--- config.mk ---
export PLATFORM = ihp-sg13g2
export DESIGN_NAME = ahb_uart_boot_loader
export DESIGN_NICKNAME = d
export VERILOG_FILES = /design/src/rtl/ahb_uart_boot_loader.sv
export SDC_FILE = /design/constraint.sdc
export NUM_CORES = 1
export LEC_CHECK = 0
export ABC_AREA = 1
export BUFFER_PORTS_ARGS = -buffer_cell sg13g2_buf_2
export CAP_MARGIN = 20
export CORE_ASPECT_RATIO = 1.75
export CORE_MARGIN = 20
export CORE_UTILIZATION = 41
export CTS_BUF_LIST = sg13g2_buf_4 sg13g2_buf_8
export DETAILED_ROUTE_END_ITERATION = 10
export SETUP_SLACK_MARGIN = 0.02
export SLEW_MARGIN = 10
export SYNTH_ARGS = -nofsm -noshare
export SYNTH_HDL_FRONTEND = slang
export SYNTH_SLANG_ARGS = --single-unit
--- constraint.sdc ---
create_clock -name HCLK -period 1.5 [get_ports HCLK]
set_clock_uncertainty 0.05 [all_clocks]
set_input_delay 0.15 -clock HCLK [delete_from_list [all_inputs] [get_ports HCLK]]
set_output_delay 0.15 -clock HCLK [all_outputs]
set_load 0.01 [all_outputs]
--- src/rtl/ahb_uart_boot_loader.sv ---
// UART-fed AHB-Lite write master that loads the code memory and holds the CPU in reset until done.
// Optional BOOT_CHECKSUM_EN: a trailing XOR checksum byte is verified before DONE.
module ahb_uart_boot_loader #(
  parameter int unsigned CLK_HZ    = 50000000,
  parameter int unsigned BAUD      = 115200,
  parameter logic [31:0] BASE_ADDR = 32'h0,
  parameter int unsigned MAX_WORDS = 2048
) (
  input  logic        HCLK,
  input  logic        HRESETn,
  input  logic        uart_rxd,
  input  logic        HREADY,
  output logic [31:0] HADDR,
  output logic [1:0]  HTRANS,
  output logic        HWRITE,
  output logic [2:0]  HSIZE,
  output logic [31:0] HWDATA,
  output logic        cpu_hold,
  output logic        boot_done,
  output logic        boot_err
);
  localparam int unsigned DIV = CLK_HZ / BAUD;
  localparam int CNTW = $clog2(DIV) + 1;
  localparam int IDXW = $clog2(MAX_WORDS) + 1;
  localparam logic [CNTW-1:0] HALF_M1 = CNTW'(DIV / 2 - 1);
  localparam logic [CNTW-1:0] FULL_M1 = CNTW'(DIV - 1);
  localparam logic [15:0] MAXW16 = 16'(MAX_WORDS);

  typedef enum logic [3:0] {
    S_IDLE, S_LEN0, S_LEN1, S_DATA, S_ADDR, S_DPH, S_CHK, S_DONE, S_ERROR
  } state_t;

  state_t r_state, w_next;
  logic [1:0] r_sync;
  logic r_rxPrev, r_rxBusy, r_byteDone, r_frameErr, r_holdValid;
  logic [CNTW-1:0] r_baudCnt;
  logic [3:0] r_bitCnt;
  logic [7:0] r_shift, r_holdByte, r_csum;
  logic [15:0] r_len;
  logic [IDXW-1:0] r_idx;
  logic [1:0] r_byteCnt;
  logic [31:0] r_word, r_hwdata;
  logic w_consume, w_rxErr;
  logic [15:0] w_lenFull;
  logic [IDXW-1:0] w_idxNext;

  // bit counter 0 = start bit (checked at half period), 1..8 = data, 9 = stop
  always_ff @(posedge HCLK or negedge HRESETn) begin
    if (!HRESETn) begin
      r_sync <= 2'b11;
      r_rxPrev <= 1'b1;
      r_rxBusy <= 1'b0;
      r_baudCnt <= '0;
      r_bitCnt <= '0;
      r_shift <= '0;
      r_byteDone <= 1'b0;
      r_frameErr <= 1'b0;
    end else begin
      r_sync <= {r_sync[0], uart_rxd};
      r_rxPrev <= r_sync[1];
      r_byteDone <= 1'b0;
      r_frameErr <= 1'b0;
      if (!r_rxBusy) begin
        if (r_rxPrev && !r_sync[1]) begin
          r_rxBusy <= 1'b1;
          r_baudCnt <= '0;
          r_bitCnt <= '0;
        end
      end else if (r_bitCnt == 4'd0 && r_baudCnt == HALF_M1) begin
        r_baudCnt <= '0;
        if (r_sync[1]) r_rxBusy <= 1'b0;
        else r_bitCnt <= 4'd1;
      end else if (r_bitCnt != 4'd0 && r_baudCnt == FULL_M1) begin
        r_baudCnt <= '0;
        if (r_bitCnt == 4'd9) begin
          r_rxBusy <= 1'b0;
          r_byteDone <= r_sync[1];
          r_frameErr <= !r_sync[1];
        end else begin
          r_shift <= {r_sync[1], r_shift[7:1]};
          r_bitCnt <= r_bitCnt + 4'd1;
        end
      end else begin
        r_baudCnt <= r_baudCnt + 1'b1;
      end
    end
  end

  assign w_consume = r_holdValid && (r_state != S_ADDR) && (r_state != S_DPH);
  assign w_rxErr = r_frameErr || (r_byteDone && r_holdValid && !w_consume);
  assign w_lenFull = {r_holdByte, r_len[7:0]};
  assign w_idxNext = r_idx + 1'b1;

  always_ff @(posedge HCLK or negedge HRESETn) begin
    if (!HRESETn) begin
      r_holdValid <= 1'b0;
      r_holdByte <= '0;
    end else if (r_byteDone) begin
      r_holdValid <= 1'b1;
      r_holdByte <= r_shift;
    end else if (w_consume) begin
      r_holdValid <= 1'b0;
    end
  end

  always_ff @(posedge HCLK or negedge HRESETn) begin
    if (!HRESETn) r_state <= S_IDLE;
    else r_state <= w_next;
  end

  always_comb begin
    w_next = r_state;
    case (r_state)
      S_IDLE:  if (w_consume && r_holdByte == 8'hA5) w_next = S_LEN0;
      S_LEN0:  if (w_consume) w_next = S_LEN1;
      S_LEN1: begin
        if (w_consume) begin
          if (w_lenFull == 16'd0) begin
`ifdef BOOT_CHECKSUM_EN
            w_next = S_CHK;
`else
            w_next = S_DONE;
`endif
          end else if (w_lenFull > MAXW16) w_next = S_ERROR;
          else w_next = S_DATA;
        end
      end
      S_DATA:  if (w_consume && r_byteCnt == 2'd3) w_next = S_ADDR;
      S_ADDR:  if (HREADY) w_next = S_DPH;
      S_DPH: begin
        if (HREADY) begin
          if (16'(w_idxNext) == r_len) begin
`ifdef BOOT_CHECKSUM_EN
            w_next = S_CHK;
`else
            w_next = S_DONE;
`endif
          end else w_next = S_DATA;
        end
      end
`ifdef BOOT_CHECKSUM_EN
      S_CHK:   if (w_consume) w_next = (r_holdByte == r_csum) ? S_DONE : S_ERROR;
`endif
      S_ERROR: if (w_consume && r_holdByte == 8'hA5) w_next = S_LEN0;
      default: ;
    endcase
    // once loaded, receive errors no longer matter
    if (w_rxErr && r_state != S_DONE) w_next = S_ERROR;
  end

  always_ff @(posedge HCLK or negedge HRESETn) begin
    if (!HRESETn) begin
      r_len <= '0;
      r_idx <= '0;
      r_byteCnt <= '0;
      r_word <= '0;
      r_csum <= '0;
      r_hwdata <= '0;
    end else begin
      if (w_consume) begin
        case (r_state)
          S_LEN0: r_len[7:0] <= r_holdByte;
          S_LEN1: begin
            r_len <= w_lenFull;
            r_byteCnt <= '0;
          end
          S_DATA: begin
            r_word <= {r_holdByte, r_word[31:8]};
            r_byteCnt <= r_byteCnt + 2'd1;
            r_csum <= r_csum ^ r_holdByte;
          end
          default: ;
        endcase
      end
      if (r_state == S_ADDR && w_next == S_DPH) r_hwdata <= r_word;
      if (r_state == S_DPH && HREADY) r_idx <= w_idxNext;
      if (w_next == S_LEN0 && r_state != S_LEN0) begin
        r_idx <= '0;
        r_csum <= '0;
      end
    end
  end

  always_comb begin
    HTRANS = 2'b00;
    HWRITE = 1'b0;
    cpu_hold = 1'b1;
    boot_done = 1'b0;
    boot_err = 1'b0;
    case (r_state)
      S_ADDR: begin
        HTRANS = 2'b10;
        HWRITE = 1'b1;
      end
      S_DONE: begin
        cpu_hold = 1'b0;
        boot_done = 1'b1;
      end
      S_ERROR: boot_err = 1'b1;
      default: ;
    endcase
  end

  assign HADDR = BASE_ADDR + 32'({r_idx, 2'b00});
  assign HSIZE = 3'b010;
  assign HWDATA = r_hwdata;
endmodule

==> results of run 1 <==
[through the flow]
stage,util (%),hold WS (ps),cells,power [W],instance area (sq um)
after floorplan,-,134,730,0.00531,11700
after global placement,48.4,135,910,0.00543,13200
after detailed placement,48.4,134,910,0.00545,13200
after CTS,53.9,142,977,0.00902,14700
after global routing,55.3,153,991,0.00931,15000
final,55.3,141,991,0.00902,15000
[cells in the final DEF (no fill, tap or decap), drive strengths merged]
cell and n:
dlygate4sd3 1, buf 307, a22oi 3, a21o 1, dfrbpq 135, nand4 6, xnor2 6, xor2 2
and2 3, mux2 15, o21ai 93, nand2b 8, nor4 9, nand2 153, tielo 23, nor2 53
nor2b 6, nor3 11, tiehi 1, nand3 27, nand3b 2, inv 91, a21oi 35
[worst max-delay path by stage]
stage	endpoint	start	slack, ps	cells past startpoint
floorplan	r_idx[9]	r_idx[0]	-60	12
global placement	r_idx[11]	r_idx[0]	-170	12
detailed placement	r_idx[11]	r_idx[0]	-220	12
CTS	r_idx[11]	r_idx[0]	-200	12
global route	r_idx[4]	r_idx[1]	-320	12
finish	r_idx[2]	r_idx[0]	-180	12
[power groups by stage]
stage / registers [W] / logic [W] / clock network (W)
floorplan: 0.00510 / 0.000211 / 0
global placement: 0.00511 / 0.000320 / 0
detailed placement: 0.00511 / 0.000334 / 0
CTS: 0.00508 / 0.000336 / 0.00360
global route: 0.00511 / 0.000426 / 0.00378
finish: 0.00510 / 0.000371 / 0.00355
[layout make-up]
| type | count | share of cell area (%) |
|---|---|---|
| Clock buffer | 49 | 7.69 |
| Clock inverter | 7 | 0.253 |
| Inverter | 84 | 3.21 |
| Multi-Input combinational cell | 433 | 27.2 |
| Sequential cell | 135 | 44.1 |
| Tie cell | 24 | 1.16 |
| Timing Repair Buffer | 259 | 16.4 |
[cell families (layout without fill, tap and decap cells)]
family          Yosys count  count (layout)  share of synthesized area (%)
buf+inv                 138             399                           8.56
compound gates          132             132                           10.9
flops                   135             135                           57.5
mux                      15              15                           2.37
other cells               2              24                          0.126
simple gates            278             278                           19.6
xor+xnor                  8               8                           1.01
[sequential cells by signal, summed over array words and instances, names as in the netlist, 2 cells and up]
name	cells
r_shift	8
r_state	4
r_len	16
r_baudCnt	10
r_byteCnt	2
r_sync	2
r_idx	12
r_word	32
r_holdByte	8
HWDATA	32
r_bitCnt	4
[worst register-to-register path, delay by kind of cell (launching register included)]
family / cells / stage delay [ps]
flops: 1 / 180
xor+xnor: 2 / 250
simple gates: 8 / 880
buf+inv: 1 / 120
compound gates: 1 / 60
[layer usage]
metal	vias up	wire (microns)	track usage, %
Metal1	2913	-	-
Metal2	2392	12000	17.9
Metal3	122	8600	9.82
Metal4	0	985	0.0310
Metal5	-	0	0
[repair_timing]
item / 4_1_cts / 5_1_grt
hold buffers: 1 / 0
endpoints found under the hold margin: 1 / 0
setup endpoints to repair: 45 / 85
setup buffers: 10 / 15
gates cloned: 0 / 0
gates resized for setup: 21 / 57
pin swaps: 7 / 15
==> impl_metrics.csv, run 1 <==
group,metric,value,unit
cells_and_area,syn2layout_area_growth,30.7,%
worst_setup_path,arrival,1800,ps
floorplanning,die_x,167,microns
worst_setup_path,required,1620,ps
cts,path_clk_slew,30,ps
pwr,pwr-share-clk,39.4,%
pwr,p_leak,847,nW
cells_and_area,final-seq-area,0.00663,sq mm
worst_setup_path,reg2reg_from,"r_idx[0]",
pwr,combPwrFrac,4.1,%
min_path,hp-start,"r_sync[0]",
pwr,switching_share,16.2,%
synthesis,synth.distinct_cells,31,
worst_setup_path,reg2reg_to,"r_idx[2]",
routing,viasPerCell,5.48,
global_route,grt_pass1_vias,5427,
cells_and_area,fillers,1540,
sta,rsz0062_at_grt,"yes",
synthesis,syn_area_per_cell,16.3,sq um
synthesis,synth_cells,708,
floorplanning,start_util,42.3,%
global_route,grt_antenna_before_repair,0,
worst_setup_path,critical-path-max-stage-delay,180,ps
cts,cts_num_sinks,135,
worst_setup_path,crit_family,"simple AND/OR/NAND/NOR gates",
sta,tightest_slew,269,ps
pwr,power_frac_seq,56.5,%
floorplanning,core_area,0.0272,sq mm
place,dpl.hpwl,15900,microns
floorplanning,pin_count,77,
sta,layout_min_cycle_time,1680,ps
synthesis,yosys.area.top_type,"dfrbpq_1",
floorplanning,num_tap_cells,0,
worst_setup_path,crit_fanout,8,
min_path,hold_path_class,"reg2reg",
synthesis,ys_seq_elements,135,
worst_setup_path,slowest_stage,"dfrbpq_2",
sta,setup_violations,45,
cells_and_area,antenna_cells,0,
synthesis,synth_flop_cell,"dfrbpq_1",
min_path,min_path_cells,0,
job,max-cap-violations,0,
pwr,p_switching,0.00146,W
routing,wirelength,21500,microns
routing,dr.pass1.iters,4,
place,place_ws,-216,ps
sta,timing.final.crit_share,112,%
place,gp_congestion,0.537,
worst_setup_path,path_cells,"nand2_2, nor3_2, nand4_1, nor3_2, nand2_2, xor2_1, xor2_1, nand3_1, nand2_1, nand2_2, buf_8, a21oi_2",
floorplanning,die-area,0.0436,sq mm
cts,cts_root_buf,"buf_8",
routing,drc,0,
worst_setup_path,worstSetupStartpointType,"flop",
pwr,power.density,600,mW/mm^2
pwr,ir_worst_vdd,21.3,mV
pwr,internal-power,0.00756,W
global_route,grt_max_degree,17,
min_path,hold_end,"r_sync[1]",
synthesis,synth_most_common_cell,"nand2_1",
sta,drv_fanout,1,
cts,clock_latency,300,ps
synthesis,synth_area_leaders,"dfrbpq_1 (57%), nand2_1 (9.3%), o21ai_1 (7.3%), inv_1 (3.9%), nor2_1 (3.0%)",
worst_setup_path,worst_r2r_path_depth,12,
sta,tns,-4330,ps
sta,hold_viol_final,0,
sta,slew_headroom,89.3,%
cells_and_area,layout.nets,990,
routing,postRouteAntennaNets,0,
global_route,grt_pass1_wl,33900,microns
cts,h-tree-depth,5,
floorplanning,die_height,262,microns
synthesis,ys_seq_area_share,57.5,%
routing,wire_per_inst,21.7,microns
floorplanning,placementRows,57,
global_route,grt_overflow,0,
sta,finalWorstSetupSlack,-177,ps
cts,clockBufferDepth,3,
cts,cts_tree,"built",
run_status,violations,"fanout limit, setup timing",
cells_and_area,drive_above_1_share,22.2,%
global_route,grt.total_usage,6.69,%
worst_setup_path,critPathBufInv,1,
place,port_buffers,52,
synthesis,yosysTopAreaCellShare,57.5,%
routing,drtIter0Drc,253,
worst_setup_path,reg2reg_slack,-180,ps
worst_setup_path,path_common_cell,"nand2_2",
cells_and_area,multi_input_area,0.00410,sq mm
synthesis,ys_warn_count,1,
sta,drv_slew,0,
synthesis,synth_commonest_cells,"nand2_1 (147), dfrbpq_1 (135), o21ai_1 (93)",
cts,cts_buffers,49,
worst_setup_path,critical_path_class,"reg2reg",
worst_setup_path,end_kind,"flop",
routing,vias,5427,
sta,max_freq,596,MHz
run_status,status,"finished, violations left",
synthesis,netlist_area,0.0115,sq mm
(Power assumes the default switching activity.)
==> inputs of run 2 (changes only) <==
Settings changed: CORE_UTILIZATION 41 to 40.
==> impl_metrics.csv, run 2 (synthesized netlist as in run 1, its figures left out) <==
group,metric,value,unit
cts,h-tree-depth,5,
place,postPlaceCellArea,0.0130,sq mm
floorplanning,placementRows,58,
run_status,status,"finished, violations left",
cts,clockBufferDepth,3,
floorplanning,num_tap_cells,0,
pwr,power.density,606,mW/mm^2
global_route,grt_overflow,0,
cells_and_area,fin_util,53.1,%
global_route,grt_pass1_wl,33500,microns
sta,slew_headroom,89.8,%
floorplanning,start_util,41.1,%
routing,drtIter0Drc,287,
place,gp_congestion,0.515,
worst_setup_path,critical_path_class,"reg2reg",
floorplanning,die_x,168,microns
sta,timing.final.crit_share,108,%
global_route,grt_max_degree,17,
floorplanning,die_height,264,microns
sta,rsz0062_at_grt,"yes",
sta,hold_viol_final,0,
pwr,p_leak,913,nW
cells_and_area,drive_above_1_share,21.0,%
worst_setup_path,arrival,1740,ps
cts,path_clk_slew,20,ps
routing,wirelength,21300,microns
cts,cts_tree,"built",
global_route,grt_antenna_before_repair,0,
sta,setup_violations,43,
run_status,violations,"fanout limit, setup timing",
global_route,grt.total_usage,6.58,%
routing,postRouteAntennaNets,0,
sta,tightest_slew,255,ps
floorplanning,die-area,0.0445,sq mm
place,dpl.hpwl,16100,microns
cells_and_area,final_area,0.0149,sq mm
sta,drv_fanout,1,
floorplanning,core_area,0.0280,sq mm
worst_setup_path,required,1620,ps
routing,drc,0,
cells_and_area,final_cell_mix,"buf_1 (146), dfrbpq_1 (130), nand2_1 (129)",
cells_and_area,antenna_cells,0,
sta,drv_slew,0,
sta,tns,-2570,ps
worst_setup_path,worstSetupStartpointType,"flop",
cells_and_area,layout.nets,961,
sta,holdWs,141,ps
sta,finalWorstSetupSlack,-121,ps
global_route,grt_pass1_vias,5169,
cts,clock_latency,300,ps
routing,vias,5185,
cells_and_area,final_common_cell,"buf_1",
worst_setup_path,end_kind,"flop",
sta,max_freq,617,MHz
cells_and_area,syn2layout_area_growth,29.1,%
min_path,hold_path_class,"reg2reg",
routing,dr.pass1.iters,4,
job,max-cap-violations,0,
pwr,ir_worst_vdd,5.78,mV
routing,viasPerCell,5.39,
routing,wire_per_inst,22.1,microns
cts,cts_num_sinks,135,
sta,layout_min_cycle_time,1620,ps
cts,cts_buffers,49,
place,port_buffers,52,
floorplanning,pin_count,77,
worst_setup_path,crit_fanout,8,
cts,cts_root_buf,"buf_8",
==> run 2: changes by cell type in the layout (fill, tap and decap cells not counted), moves of 3 or more <==
cell,delta
nor2_2,-3
nor2_1,+3
nor3_2,-4
buf_1,-27
inv_2,-5
buf_2,-6
dfrbpq_2,-5
nor3_1,+4
buf_8,+4
inv_1,+6
dfrbpq_1,+5
==> run 2: final timing paths <==
check	start	slack (ps)	endpoint	cells after the start
setup / recovery	r_idx[0]	-120	r_idx[4]	12
hold / removal	r_sync[0]	140	r_sync[1]	0
setup reg to reg	r_idx[0]	-120	r_idx[4]	12
hold reg to reg	r_sync[0]	140	r_sync[1]	0
max in group asynchronous	HRESETn	810	HWDATA[0]	3
min in group asynchronous	HRESETn	160	r_len[13]	2
==> run 2: where the power goes <==
| part | total [W] | internal (W) | switching, W |
|---|---|---|---|
| registers | 0.00509 | 0.00502 | 0.0000622 |
| clock network | 0.00356 | 0.00240 | 0.00116 |
| logic | 0.000364 | 0.000125 | 0.000239 |
| total | 0.00901 | 0.00755 | 0.00146 |
==> run 2: metal layers <==
| layer | track usage, % | vias to the layer above | wire length, microns |
|---|---|---|---|
| Metal5 | 0 | - | 0 |
| Metal4 | 0 | 0 | 562 |
| Metal3 | 9.07 | 77 | 8130 |
| Metal2 | 18.4 | 2246 | 12600 |
| Metal1 | - | 2862 | - |
==> run 2: area by class of cell <==
| class | instances | area (sq um) |
|---|---|---|
| multi-input combinational | 433 | 4070 |
| sequential | 135 | 6620 |
| clock buffer | 49 | 1160 |
| tie | 24 | 174 |
| inverter | 84 | 468 |
| clock inverter | 7 | 38.1 |
| timing repair buffer | 230 | 2330 |
| fill | 1563 | 13100 |
==> run 2: critical path: stages, from the launching register on <==
cell and delay, ps:
dfrbpq_2 190, nand2_2 60, nor3_2 110, nand4_1 170, nor3_2 180, nand2_2 110, xor2_1 120, xor2_1 120
nand3_1 90, nand2_1 50, nand2_2 80, buf_8 110, a21oi_2 50
==> run 2: timing repair <==
action	in CTS	in global routing
gates resized for setup	38	38
setup buffers	1	17
setup endpoints to repair	46	54
hold buffers	1	0
gates cloned	0	0
hold endpoints to repair	1	0
pin swaps	4	6
==> run 2: stage by stage <==
stage,setup slack [ps],power (W),instances
after floorplan,-57.5,0.00531,730
after global placement,-122,0.00543,889
after detailed placement,-139,0.00544,889
after CTS,-131,0.00902,947
after global routing,-297,0.00928,962
final,-121,0.00901,962
==> inputs of run 3 (changes only) <==
==> constraint.sdc (replaced) <==
create_clock -name HCLK -period 1.5 [get_ports HCLK]
set_clock_uncertainty 0.05 [all_clocks]
set_input_delay 0.075 -clock HCLK [delete_from_list [all_inputs] [get_ports HCLK]]
set_output_delay 0.075 -clock HCLK [all_outputs]
set_load 0.01 [all_outputs]
==> impl_metrics.csv, run 3 (synthesized netlist as in run 1, its figures left out) <==
group,metric,value,unit
run_status,status,"finished, violations left",
run_status,violations,"fanout limit, setup timing",
floorplanning,die-area,0.0445,sq mm
cts,cts_num_sinks,135,
global_route,grt_antenna_before_repair,0,
cells_and_area,syn2layout_area_growth,27.0,%
worst_setup_path,path_common_cell,"nand3_1",
routing,wire_per_inst,21.9,microns
sta,drv_fanout,1,
cells_and_area,fin_util,52.2,%
global_route,grt_max_degree,17,
worst_setup_path,crit_family,"simple AND/OR/NAND/NOR gates",
routing,drc,0,
sta,finalWorstSetupSlack,-160,ps
floorplanning,core_area,0.0280,sq mm
floorplanning,placementRows,58,
cts,path_clk_slew,20,ps
worst_setup_path,path_cells,"nand2_2, nor3_2, nand3_1, nor2_2, buf_1, nand3_1, nand2b_1, nand3_1, nand2_1, nor2b_1, nand3_1, nand2_1, nand2_2, buf_8, a21oi_2",
cts,cts_buffers,49,
pwr,p_leak,917,nW
worst_setup_path,critical_path_class,"reg2reg",
cts,cts_tree,"built",
cells_and_area,drive_above_1_share,19.9,%
sta,max_freq,602,MHz
global_route,grt_overflow,0,
job,max-cap-violations,0,
floorplanning,num_tap_cells,0,
worst_setup_path,crit_fanout,8,
place,place_ws,-202,ps
floorplanning,start_util,41.1,%
place,postPlaceCellArea,0.0130,sq mm
worst_setup_path,arrival,1790,ps
worst_setup_path,critPathBufInv,2,
routing,wirelength,21400,microns
sta,hold_viol_final,0,
sta,rsz0062_at_grt,"yes",
cells_and_area,final_cell_mix,"buf_1 (165), nand2_1 (135), dfrbpq_1 (131)",
routing,drtIter0Drc,309,
floorplanning,die_height,264,microns
cts,clock_latency,300,ps
routing,postRouteAntennaNets,0,
cells_and_area,layout.nets,977,
routing,dr.pass1.iters,4,
place,dpl.hpwl,16300,microns
cells_and_area,final_area,0.0146,sq mm
min_path,hold_path_class,"reg2reg",
routing,viasPerCell,5.42,
sta,slew_headroom,89.0,%
pwr,ir_worst_vdd,15.7,mV
pwr,power.density,618,mW/mm^2
cells_and_area,final_common_cell,"buf_1",
sta,tightest_slew,276,ps
cells_and_area,antenna_cells,0,
worst_setup_path,end_kind,"flop",
sta,timing.final.crit_share,111,%
global_route,grt_pass1_wl,34700,microns
cts,clockBufferDepth,3,
sta,drv_slew,0,
sta,tns,-5240,ps
floorplanning,pin_count,77,
floorplanning,die_x,168,microns
routing,vias,5302,
sta,layout_min_cycle_time,1660,ps
global_route,grt_pass1_vias,5339,
worst_setup_path,critical-path-max-stage-delay,180,ps
cts,h-tree-depth,5,
cts,cts_root_buf,"buf_8",
worst_setup_path,required,1630,ps
sta,setup_violations,45,
global_route,grt.total_usage,6.80,%
worst_setup_path,slowest_stage,"dfrbpq_2",
place,gp_congestion,0.511,
worst_setup_path,worstSetupStartpointType,"flop",
place,port_buffers,52,
==> run 3: changes by cell type in the layout (fill, tap and decap cells not counted), sizes merged <==
| cell | change |
|---|---|
| buf | +16 |
| inv | +1 |
==> run 3: worst paths after layout <==
| kind | end | cells after the start | slack (ps) | start |
|---|---|---|---|---|
| hold / removal | r_sync[1] | 0 | 140 | r_sync[0] |
| hold reg to reg | r_sync[1] | 0 | 140 | r_sync[0] |
| max in group asynchronous | r_word[27] | 3 | 870 | HRESETn |
| setup / recovery | r_idx[5] | 15 | -160 | r_idx[1] |
| setup reg to reg | r_idx[5] | 15 | -160 | r_idx[1] |
| min in group asynchronous | r_word[31] | 2 | 190 | HRESETn |
==> run 3: where the power goes <==
group	switching, W	internal [W]
Sequential	0.0000574	0.00502
Clock	0.00119	0.00240
Combinational	0.000239	0.000128
==> run 3: final cells by class <==
type / count / area [sq um]
clock buffer: 49 / 1160
multi-input combinational: 433 / 4030
clock inverter: 8 / 43.5
fill: 1603 / 13400
timing repair buffer: 246 / 2110
sequential: 135 / 6620
tie: 24 / 174
inverter: 84 / 479
==> run 3: metrics by stage <==
stage,hold slack [ps],total power [W],std cells
5_1_grt,152,0.00931,979
3_5_place_dp,134,0.00544,895
3_3_place_gp,135,0.00544,895
6_report,142,0.00904,979
2_1_floorplan,75.8,0.00531,730
4_1_cts,146,0.00904,967
==> run 3: timing repair <==
item	in CTS	in global routing
setup endpoints to repair	46	63
resized for setup	16	37
pin swaps	8	16
setup buffers	14	13
hold buffers	1	0
endpoints found under the hold margin	1	0
cloned	0	0
==> run 3: worst register-to-register path, stage delays in order, from the launching register on <==
cell and delay [ps]:
dfrbpq_2 180, nand2_2 60, nor3_2 130, nand3_1 140
nor2_2 120, buf_1 100, nand3_1 70, nand2b_1 70
nand3_1 70, nand2_1 50, nor2b_1 100, nand3_1 80
nand2_1 50, nand2_2 90, buf_8 120, a21oi_2 50
==> run 3: routing by layer <==
| metal | track usage (%) | vias up | routed length [microns] |
|---|---|---|---|
| Metal5 | 0 | - | 0 |
| Metal4 | 0.370 | 0 | 617 |
| Metal3 | 9.26 | 109 | 8300 |
| Metal2 | 18.8 | 2296 | 12500 |
| Metal1 | - | 2897 | - |
